--- src/rtl/seq_pkg.sv ---
// Shared types and helpers for the ALU -> UART sequencer.
// Byte count follows SEQ_HEX_ASCII_EN (3 ASCII bytes when defined, 1 raw byte otherwise).
package seq_pkg;

  typedef enum logic [2:0] {
    IDLE    = 3'd0,
    LOAD_A  = 3'd1,
    LOAD_B  = 3'd2,
    COMPUTE = 3'd3,
    TX_REQ  = 3'd4,
    TX_ACK  = 3'd5,
    TX_WAIT = 3'd6,
    DONE    = 3'd7
  } state_t;

  localparam logic [7:0] CR = 8'h0D;

`ifdef SEQ_HEX_ASCII_EN
  localparam int N_BYTES = 3;
  localparam int IDX_W   = 2;
`else
  localparam int N_BYTES = 1;
  localparam int IDX_W   = 1;
`endif

  function automatic logic is_onehot4(input logic [3:0] v);
    return (v != 4'd0) && ((v & (v - 4'd1)) == 4'd0);
  endfunction

  // Uppercase hex digit: 0-9 -> '0'-'9', A-F -> 'A'-'F'.
  function automatic logic [7:0] nib2ascii(input logic [3:0] n);
    return (n < 4'd10) ? (8'h30 + {4'h0, n}) : (8'h37 + {4'h0, n});
  endfunction

endpackage

--- src/rtl/seq_tx_handshake.sv ---
// UART enable/busy handshake for one byte at a time, with a timeout on the
// busy acknowledge. ack_done and timeout are single-cycle decodes.
//
// state   | meaning
// TX_REQ  | ready; sends tx_byte once go=1 and the UART is not busy
// TX_ACK  | request issued, waiting for uartbusy to rise (timed)
// TX_WAIT | UART accepted the byte, waiting for uartbusy to fall
module seq_tx_handshake
  import seq_pkg::*;
#(
  parameter int BUSY_TIMEOUT = 1024
) (
  input  logic       clk,
  input  logic       reset_n,
  input  logic       go,
  input  logic [7:0] tx_byte,
  input  logic       uartbusy,
  output logic       uart_tx_en,
  output logic [7:0] uart_tx_data,
  output logic       ack_done,
  output logic       timeout
);

  localparam int TMR_W = (BUSY_TIMEOUT > 1) ? $clog2(BUSY_TIMEOUT) : 1;

  state_t            phase, phase_nxt;
  logic [TMR_W-1:0]  tmr;
  logic              send;

  always_ff @(posedge clk) begin
    if (!reset_n) phase <= TX_REQ;
    else          phase <= phase_nxt;
  end

  always_comb begin
    phase_nxt = phase;
    case (phase)
      TX_REQ:  if (send)                phase_nxt = TX_ACK;
      TX_ACK:  if (uartbusy)            phase_nxt = TX_WAIT;
               else if (tmr == '0)      phase_nxt = TX_REQ;
      TX_WAIT: if (!uartbusy)           phase_nxt = TX_REQ;
      default:                          phase_nxt = TX_REQ;
    endcase
  end

  always_comb begin
    send     = (phase == TX_REQ) && go && !uartbusy;
    ack_done = (phase == TX_WAIT) && !uartbusy;
    timeout  = (phase == TX_ACK) && !uartbusy && (tmr == '0);
  end

  // Timer reloads on every request so each byte gets the full window.
  always_ff @(posedge clk) begin
    if (!reset_n) begin
      uart_tx_en   <= 1'b0;
      uart_tx_data <= 8'h00;
      tmr          <= '0;
    end else begin
      uart_tx_en <= send;
      if (send) begin
        uart_tx_data <= tx_byte;
        tmr          <= TMR_W'(BUSY_TIMEOUT - 1);
      end else if (phase == TX_ACK && tmr != '0) begin
        tmr <= tmr - TMR_W'(1);
      end
    end
  end

endmodule

--- src/rtl/alu_uart_sequencer.sv ---
// Single-shot latch -> ALU -> UART sequencer replacing push-button strobes.
// Build option SEQ_HEX_ASCII_EN: send result as two ASCII hex digits plus CR.
//
// state   | meaning
// IDLE    | waiting for start; operands captured and validated on start
// LOAD_A  | present operand A, strobe save_a_n
// LOAD_B  | present operand B, strobe save_b_n
// COMPUTE | wait ALU_LAT cycles, then capture alu_result
// TX_REQ  | bytes handed to seq_tx_handshake (it walks REQ/ACK/WAIT)
// DONE    | one-cycle completion
module alu_uart_sequencer
  import seq_pkg::*;
#(
  parameter int DATA_W       = 4,
  parameter int ALU_LAT      = 2,
  parameter int BUSY_TIMEOUT = 1024
) (
  input  logic              clk,
  input  logic              reset_n,
  input  logic              start,
  input  logic [DATA_W-1:0] op_a,
  input  logic [DATA_W-1:0] op_b,
  input  logic [3:0]        op_sel,
  input  logic [7:0]        alu_result,
  input  logic              uartbusy,
  output logic [DATA_W-1:0] data_bus,
  output logic              save_a_n,
  output logic              save_b_n,
  output logic [3:0]        ena,
  output logic              uart_tx_en,
  output logic [7:0]        uart_tx_data,
  output logic              seq_busy,
  output logic              done,
  output logic              err
);

  localparam int LAT_W = (ALU_LAT > 1) ? $clog2(ALU_LAT) : 1;

  state_t            state, state_nxt;
  logic [DATA_W-1:0] a_q, b_q;
  logic [3:0]        op_q;
  logic [7:0]        res_q;
  logic [LAT_W-1:0]  lat_cnt;
  logic [IDX_W-1:0]  byte_idx;
  logic [7:0]        tx_byte;
  logic              last_byte, tx_go, hs_ack_done, hs_timeout;

  logic [DATA_W-1:0] data_bus_d;
  logic              save_a_n_d, save_b_n_d, seq_busy_d, done_d;
  logic [3:0]        ena_d;

  always_ff @(posedge clk) begin
    if (!reset_n) state <= IDLE;
    else          state <= state_nxt;
  end

  always_comb begin
    state_nxt = state;
    case (state)
      IDLE:    if (start && is_onehot4(op_sel)) state_nxt = LOAD_A;
      LOAD_A:  state_nxt = LOAD_B;
      LOAD_B:  state_nxt = COMPUTE;
      COMPUTE: if (lat_cnt == '0) state_nxt = TX_REQ;
      TX_REQ:  if (hs_timeout)                    state_nxt = IDLE;
               else if (hs_ack_done && last_byte) state_nxt = DONE;
      DONE:    state_nxt = IDLE;
      default: state_nxt = IDLE;
    endcase
  end

  // Strobes follow the state by one register stage; busy/done track it exactly.
  always_comb begin
    data_bus_d = data_bus;
    save_a_n_d = 1'b1;
    save_b_n_d = 1'b1;
    ena_d      = (state == IDLE) ? 4'h0 : op_q;
    case (state)
      LOAD_A: begin
        data_bus_d = a_q;
        save_a_n_d = 1'b0;
      end
      LOAD_B: begin
        data_bus_d = b_q;
        save_b_n_d = 1'b0;
      end
      default: ;
    endcase
    seq_busy_d = (state_nxt != IDLE);
    done_d     = (state_nxt == DONE);
  end

`ifdef SEQ_HEX_ASCII_EN
  always_comb begin
    case (byte_idx)
      2'd0:    tx_byte = nib2ascii(res_q[7:4]);
      2'd1:    tx_byte = nib2ascii(res_q[3:0]);
      default: tx_byte = CR;
    endcase
  end
`else
  assign tx_byte = res_q;
`endif

  assign last_byte = (byte_idx == IDX_W'(N_BYTES - 1));
  assign tx_go     = (state == TX_REQ);

  always_ff @(posedge clk) begin
    if (!reset_n) begin
      a_q      <= '0;
      b_q      <= '0;
      op_q     <= 4'h0;
      res_q    <= 8'h00;
      lat_cnt  <= '0;
      byte_idx <= '0;
      err      <= 1'b0;
    end else begin
      if (state == IDLE && start) begin
        a_q  <= op_a;
        b_q  <= op_b;
        op_q <= op_sel;
        err  <= !is_onehot4(op_sel);
      end else if (state == TX_REQ && hs_timeout) begin
        err <= 1'b1;
      end

      if (state == LOAD_B)
        lat_cnt <= LAT_W'(ALU_LAT - 1);
      else if (state == COMPUTE && lat_cnt != '0)
        lat_cnt <= lat_cnt - LAT_W'(1);

      if (state == COMPUTE && lat_cnt == '0) begin
        res_q    <= alu_result;
        byte_idx <= '0;
      end else if (state == TX_REQ && hs_ack_done) begin
        byte_idx <= byte_idx + IDX_W'(1);
      end
    end
  end

  always_ff @(posedge clk) begin
    if (!reset_n) begin
      data_bus <= '0;
      save_a_n <= 1'b1;
      save_b_n <= 1'b1;
      ena      <= 4'h0;
      seq_busy <= 1'b0;
      done     <= 1'b0;
    end else begin
      data_bus <= data_bus_d;
      save_a_n <= save_a_n_d;
      save_b_n <= save_b_n_d;
      ena      <= ena_d;
      seq_busy <= seq_busy_d;
      done     <= done_d;
    end
  end

  seq_tx_handshake #(
    .BUSY_TIMEOUT (BUSY_TIMEOUT)
  ) u_tx (
    .clk          (clk),
    .reset_n      (reset_n),
    .go           (tx_go),
    .tx_byte      (tx_byte),
    .uartbusy     (uartbusy),
    .uart_tx_en   (uart_tx_en),
    .uart_tx_data (uart_tx_data),
    .ack_done     (hs_ack_done),
    .timeout      (hs_timeout)
  );

endmodule

--- config.mk ---
export PLATFORM = asap7
export DESIGN_NAME = alu_uart_sequencer
export DESIGN_NICKNAME = d
export VERILOG_FILES = /design/src/rtl/seq_pkg.sv /design/src/rtl/seq_tx_handshake.sv /design/src/rtl/alu_uart_sequencer.sv
export SDC_FILE = /design/constraint.sdc
export NUM_CORES = 1
export LEC_CHECK = 0
export ABC_AREA = 1
export BUFFER_PORTS_ARGS = -buffer_cell BUFx2_ASAP7_75t_R
export CAP_MARGIN = 20
export CORE_UTILIZATION = 30
export CORNER = TC
export CTS_BUF_LIST = BUFx4_ASAP7_75t_R
export CTS_CLUSTER_SIZE = 12
export DETAILED_ROUTE_END_ITERATION = 8
export SYNTH_ARGS = -nofsm -noshare
export SYNTH_HDL_FRONTEND = slang
export SYNTH_SLANG_ARGS = --single-unit
--- constraint.sdc ---
# times in ps, capacitances in fF
create_clock -name clk -period 250 [get_ports clk]
set_clock_uncertainty 10 [all_clocks]
set_input_delay 12.5 -clock clk [delete_from_list [all_inputs] [get_ports clk]]
set_output_delay 12.5 -clock clk [all_outputs]
set_load 1 [all_outputs]
==> flow_summary.toml, run 1 <==
[cells_and_area]
final_nets = 435
drive_gt1_share_pct = 45.8
final_common_cell = "BUFx2"
layout_common_cells = "BUFx2 (94), DFFHQNx1 (59), INVx1 (56), NAND2x1 (29), OA21x2 (27)"
fillers = 617
syn_to_final_growth_pct = 28.0
diodes = 0
final_util_pct = 39.8

[placed_design]
gp_congestion = 0.521
io_buffers = 45
dp_hpwl_um = 486

[die]
die_h_um = 13.4
ios = 46
rows = 41
coreArea_sq_um = 126
dieArea_sq_um = 180
start_util_pct = 31.1
dieWidth_um = 13.4

[timing]
min_period_ps = 236
finalSetupTns_ps = 0
worstMarginPinSlew_ps = 73.5
fmax_mhz = 4240
slew_headroom_pct = 77.0
hold_viol = 0
slew_violations = 0
setup_violations = 0
min_period_over_period_pct = 94.4
rsz0062_at_grt = "false"

[setup_path]
worstPathCellList = "INVx1, AND3x1, NAND2x2, INVx1, AOI21x1, AOI21x1"
endpoint_kind = "flip-flop"
rr_endpoint = "seq_busy"
crit_arrival_ps = 273
r2r-start = "state[0]"
cpMaxStageDelayCell = "DFFHQNx1"
worstRegToRegCells = 6
rrSetupSlack_ps = 14
max_stage_delay_ps = 65
critical_path_class = "reg2reg"
critPathBufInv = 2
cp-startpoint = "state[0]"
timing.critical_path.from_type = "flip-flop"
crit_family = "simple AND/OR/NAND/NOR gates"
crit_required_ps = 287
cp_max_fo = 17

[drt]
num_vias = 2750
wirelength_um = 671
routed-wl-m4_um = 45
antenna_left = 0
dr.pass1.iters = 2
m3_length_um = 329
drtIter0Drc = 42
drc = 0
wl_per_cell_um = 1.35
viasPerCell = 5.53
wl_m2_um = 270

[global_routing]
grt_pass1_vias = 2691
gr-total-overflow = 0
grt.total_usage_pct = 4.89
grt_pass1_wl_mm = 1.15
grt_max_degree = 32

[cts]
htreeDepth = 3
cts_buffer_depth = 2
clock-sinks = 59
cts_resized = 0
cts_tree = "done"
post-cts-setup-buffers = 0
clk_pin_slew_ps = 21
cts_made_buffers = 9
clockRootBuffer = "BUFx4"
insertion_delay_ps = 61

[synthesis]
yosysSeqAreaShare_pct = 44.0
syn_inst = 301
syn_area_per_cell_sq_um = 0.130
syn_nets = 325
ys_types = 30
yosys_warnings = 1
synth.cell_area_sq_um = 39.1
ys_ff_latch = 59

[status]
status = "complete, no violations"

[worst_hold_path]
worstHoldPathType = "in2reg"
min_from = "op_sel[2]"
hold_depth = 4
hold_end = "op_q[2]"

[power_and_ir_drop]
p_int_mw = 0.423
p_sw_share_pct = 26.7
total_power_mw = 0.577
clkPwrFrac_pct = 30.4
seq_power_share_pct = 52.9
pwr-share-comb_pct = 16.7
p_leak_nw = 47.4
ir_drop_mv = 3.41
p_per_area_mw_per_mm2 = 11500
p_sw_mw = 0.154

[job]
max_cap_violations = 0
[worst max-delay path by stage]
stage                   to  slack, ps  cells past startpoint
4_1_cts           seq_busy         14                      6
5_1_grt           seq_busy        0.9                      6
3_3_place_gp      seq_busy         14                      6
3_5_place_dp   u_tx.tmr[6]         12                      7
2_1_floorplan  u_tx.tmr[2]          6                      7
6_report          seq_busy         14                      6
[what timing repair did]
item                                   4_1_cts  5_1_grt
endpoints found under the hold margin       28        2
setup endpoints to repair                    0        0
hold buffers                                47        2
[synthesized netlist by cell type]
cell type | number | area (sq um)
BUFx2 | 6 | 0.437
NAND2x1 | 29 | 2.54
BUFx3 | 3 | 0.262
AO21x1 | 14 | 1.22
INVx3 | 1 | 0.0729
OR2x2 | 1 | 0.0875
INVx1 | 56 | 2.45
BUFx4f | 1 | 0.117
NOR3x1 | 1 | 0.160
AND2x4 | 1 | 0.146
XNOR2x2 | 1 | 0.160
NAND3x1 | 6 | 0.962
DFFHQNx1 | 59 | 17.2
INVx2 | 1 | 0.0583
AND3x1 | 14 | 1.22
XOR2x2 | 3 | 0.481
AND2x2 | 5 | 0.437
NAND3x2 | 1 | 0.292
OAI21x1 | 4 | 0.467
BUFx12f | 1 | 0.262
OA21x2 | 27 | 2.76
NAND2x2 | 4 | 0.583
AND3x2 | 1 | 0.102
OR4x1 | 1 | 0.102
OR3x1 | 1 | 0.0875
NOR2x1 | 18 | 1.57
AND4x2 | 1 | 0.117
NOR2x2 | 1 | 0.146
OA211x2 | 17 | 1.98
AOI21x1 | 22 | 2.57
[area by class of cell]
cell class / instances / area (sq um) / area share [%]
clock buffer: 9 / 0.919 / 1.84
clock inverter: 6 / 0.408 / 0.816
inverter: 58 / 2.58 / 5.16
multi-input combinational: 173 / 18.2 / 36.4
sequential: 59 / 17.2 / 34.4
tap: 82 / 2.39 / 4.78
timing repair buffer: 110 / 8.31 / 16.6
[metal layers]
layer | vias up | share of wire [%] | global-route usage, %
M2 | 1448 | 40 | 10.0
M5 | 0 | 4.0 | 1.75
M1 | 1184 | - | -
M4 | 27 | 6.7 | 2.43
M3 | 91 | 49 | 9.79
M6 | 0 | 0 | 0
M7 | - | 0 | 0
[registers in the layout (all words and copies together), names as in the netlist, 2 cells and up]
name and count:
a_q 4, b_q 4, data_bus 4, ena 4, op_q 4, res_q 8, state 3, u_tx.phase 2
u_tx.tmr 10, u_tx.uart_tx_data 8
[worst min-delay path: stages]
cell and delay (ps):
BUFx2 15, BUFx2 21, BUFx2 19, OA21x2 22
[through the flow]
stage	area [sq um]	hold slack (ps)	setup slack [ps]	instances
3_5_place_dp	45.1	29.9	12.3	433
2_1_floorplan	39.1	13.3	6.23	301
6_report	50.0	3.92	14.0	497
4_1_cts	49.9	0.736	13.6	495
3_3_place_gp	45.1	29.8	13.7	433
5_1_grt	50.0	0.100	0.866	497
[cells by family after synthesis]
logic type | Yosys count | synth area share, %
flip-flops | 59 | 44.0
XOR/XNOR | 4 | 1.64
AO/OA/AOI/OAI | 84 | 23.0
AND/OR/NAND/NOR | 85 | 21.9
buffers and inverters | 69 | 9.37
[power groups by stage]
stage	registers (mW)	clock network [mW]	logic, mW
CTS	0.305	0.179	0.0967
global route	0.306	0.189	0.102
floorplan	0.316	0	0.0628
finish	0.305	0.175	0.0965
global placement	0.317	0	0.0831
detailed placement	0.317	0	0.0831
(Power assumes the default switching activity.)
==> run 2, diff against run 1 <==
CORE_ASPECT_RATIO = 1.1   (was unset)
GPL_TIMING_DRIVEN = 0   (was unset)
clock period = 190 ps   (was 250 ps; I/O delays follow)
==> flow_summary.toml, run 2 (synthesized netlist as in run 1, its figures left out) <==
[die]
dieWidth_um = 12.9
rows = 44
dieArea_sq_um = 180
die_h_um = 14.0
ios = 46
coreArea_sq_um = 128
start_util_pct = 30.4

[timing]
min_period_ps = 236
hold_viol = 0
slew_violations = 0
slew_headroom_pct = 76.9
rsz0062_at_grt = "true"
fmax_mhz = 4240
min_period_over_period_pct = 124
fin_ws_ps = -45.7
worstMarginPinSlew_ps = 73.9
setup_violations = 56

[placed_design]
gp_congestion = 0.504
dp_hpwl_um = 532
io_buffers = 45
place_ws_ps = -66.0

[cells_and_area]
layout_common_cells = "BUFx2 (103), DFFHQNx1 (59), INVx1 (49), OA21x2 (27), NAND2x1 (25)"
syn_to_final_growth_pct = 44.5
largest-register = "u_tx.tmr"
reg_top3 = "u_tx.tmr: 10 flops, res_q: 8 flops, u_tx.uart_tx_data: 8 flops"
final_util_pct = 44.0
largest_reg_flops = 10
final_nets = 471
drive_gt1_share_pct = 54.8
final_common_cell = "BUFx2"
diodes = 0

[setup_path]
endpoint_kind = "flip-flop"
critPathBufInv = 3
worstPathCellList = "BUFx3, BUFx3, AND3x4, BUFx12f, NAND2x1, OA211x2, NOR2x1"
cp_max_fo = 10
cpMaxStageDelayCell = "DFFHQNx1"
cp-endpoint = "data_bus[2]"
crit_required_ps = 228
crit_family = "flip-flops"
max_stage_delay_ps = 65
crit_arrival_ps = 274
r2r-start = "state[2]"
critical_path_class = "reg2reg"
rrSetupSlack_ps = -46
cp-startpoint = "state[2]"
rr_endpoint = "data_bus[2]"
worstRegToRegCells = 7
crit_top_cell = "BUFx3"
timing.critical_path.from_type = "flip-flop"
cp.depth = 7

[cts]
clockRootBuffer = "BUFx4"
cts_tree = "done"
clk_pin_slew_ps = 19
cts_made_buffers = 9
cts_buffer_depth = 2
clock-sinks = 59
insertion_delay_ps = 61
htreeDepth = 3

[global_routing]
grt_pass1_wl_mm = 1.35
gr-total-overflow = 0
grt.total_usage_pct = 5.87
grt_pass1_vias = 3023
grt_max_degree = 11

[drt]
num_vias = 2946
wirelength_um = 823
antenna_left = 0
viasPerCell = 5.47
drtIter0Drc = 51
drc = 0
dr.pass1.iters = 4
wl_per_cell_um = 1.53

[job]
max_cap_violations = 0

[power_and_ir_drop]
p_per_area_mw_per_mm2 = 14300
p_leak_nw = 60.6
ir_drop_mv = 4.38

[status]
failed_checks = "setup timing"
status = "finished with violations"

[worst_hold_path]
worstHoldPathType = "in2reg"
-- run 2: changes by cell type in the layout (fill, tap and decap cells not counted), sizes merged --
cell  previous run  this run
INV             64        62
AND2             6         7
BUF            119       156
-- run 2: worst min-delay path by stage --
stage                   from            end  slack (ps)  cells past startpoint
floorplan            op_b[0]         b_q[0]          10                      1
global placement     op_b[1]         b_q[1]          27                      2
detailed placement   op_b[0]         b_q[0]          27                      2
CTS                  op_a[1]         a_q[1]           1                      4
global route         op_a[1]         a_q[1]         0.3                      4
finish              uartbusy  u_tx.phase[0]           3                      5
-- run 2: cell type report --
| cell class | instances | area [sq um] |
|---|---|---|
| plain buffers | 10 | 1.44 |
| clock buffers | 11 | 1.12 |
| clock inverters | 4 | 0.248 |
| fillers | 601 | 71.9 |
| inverters | 58 | 2.76 |
| multi-input cells | 174 | 19.7 |
| flip-flops and latches | 59 | 17.2 |
| well taps | 88 | 2.57 |
| repair buffers | 135 | 11.4 |
-- run 2: metal layers --
| metal | routed length, um | track usage (%) |
|---|---|---|
| M7 | 0 | 0 |
| M6 | 0 | 0 |
| M5 | 23 | 1.71 |
| M4 | 50 | 2.18 |
| M3 | 441 | 12.6 |
| M2 | 307 | 11.9 |
-- run 2: power breakdown --
part,switching (mW),leakage (nW),total [mW],internal [mW]
Combinational,0.0716,46.0,0.162,0.0906
Sequential,0.00917,13.0,0.402,0.393
Clock,0.131,1.54,0.240,0.109
-- run 2: what timing repair did --
action	in CTS	in global routing
hold buffers	51	1
resized for setup	34	9
cloned	6	0
endpoints found under the setup margin	52	57
endpoints found under the hold margin	29	1
setup buffers	26	7
pin swaps	24	14
-- run 2: worst min-delay path, delay by kind of cell --
kind,cells,cell delay (ps)
buffers and inverters,3,42
AO/OA/AOI/OAI,1,18
AND/OR/NAND/NOR,1,17
-- run 2: stage by stage --
| step | cells | hold WS (ps) | cell area [sq um] | total power, mW | TNS (ps) |
|---|---|---|---|---|---|
| after floorplan | 301 | 10.3 | 39.8 | 0.503 | -1415 |
| after global placement | 434 | 26.8 | 45.7 | 0.529 | -2080 |
| after detailed placement | 434 | 27.2 | 45.7 | 0.530 | -2139 |
| after CTS | 531 | 1.35 | 55.2 | 0.798 | -1907 |
| after global routing | 539 | 0.270 | 56.4 | 0.827 | -2387 |
| final | 539 | 3.07 | 56.4 | 0.804 | -1924 |
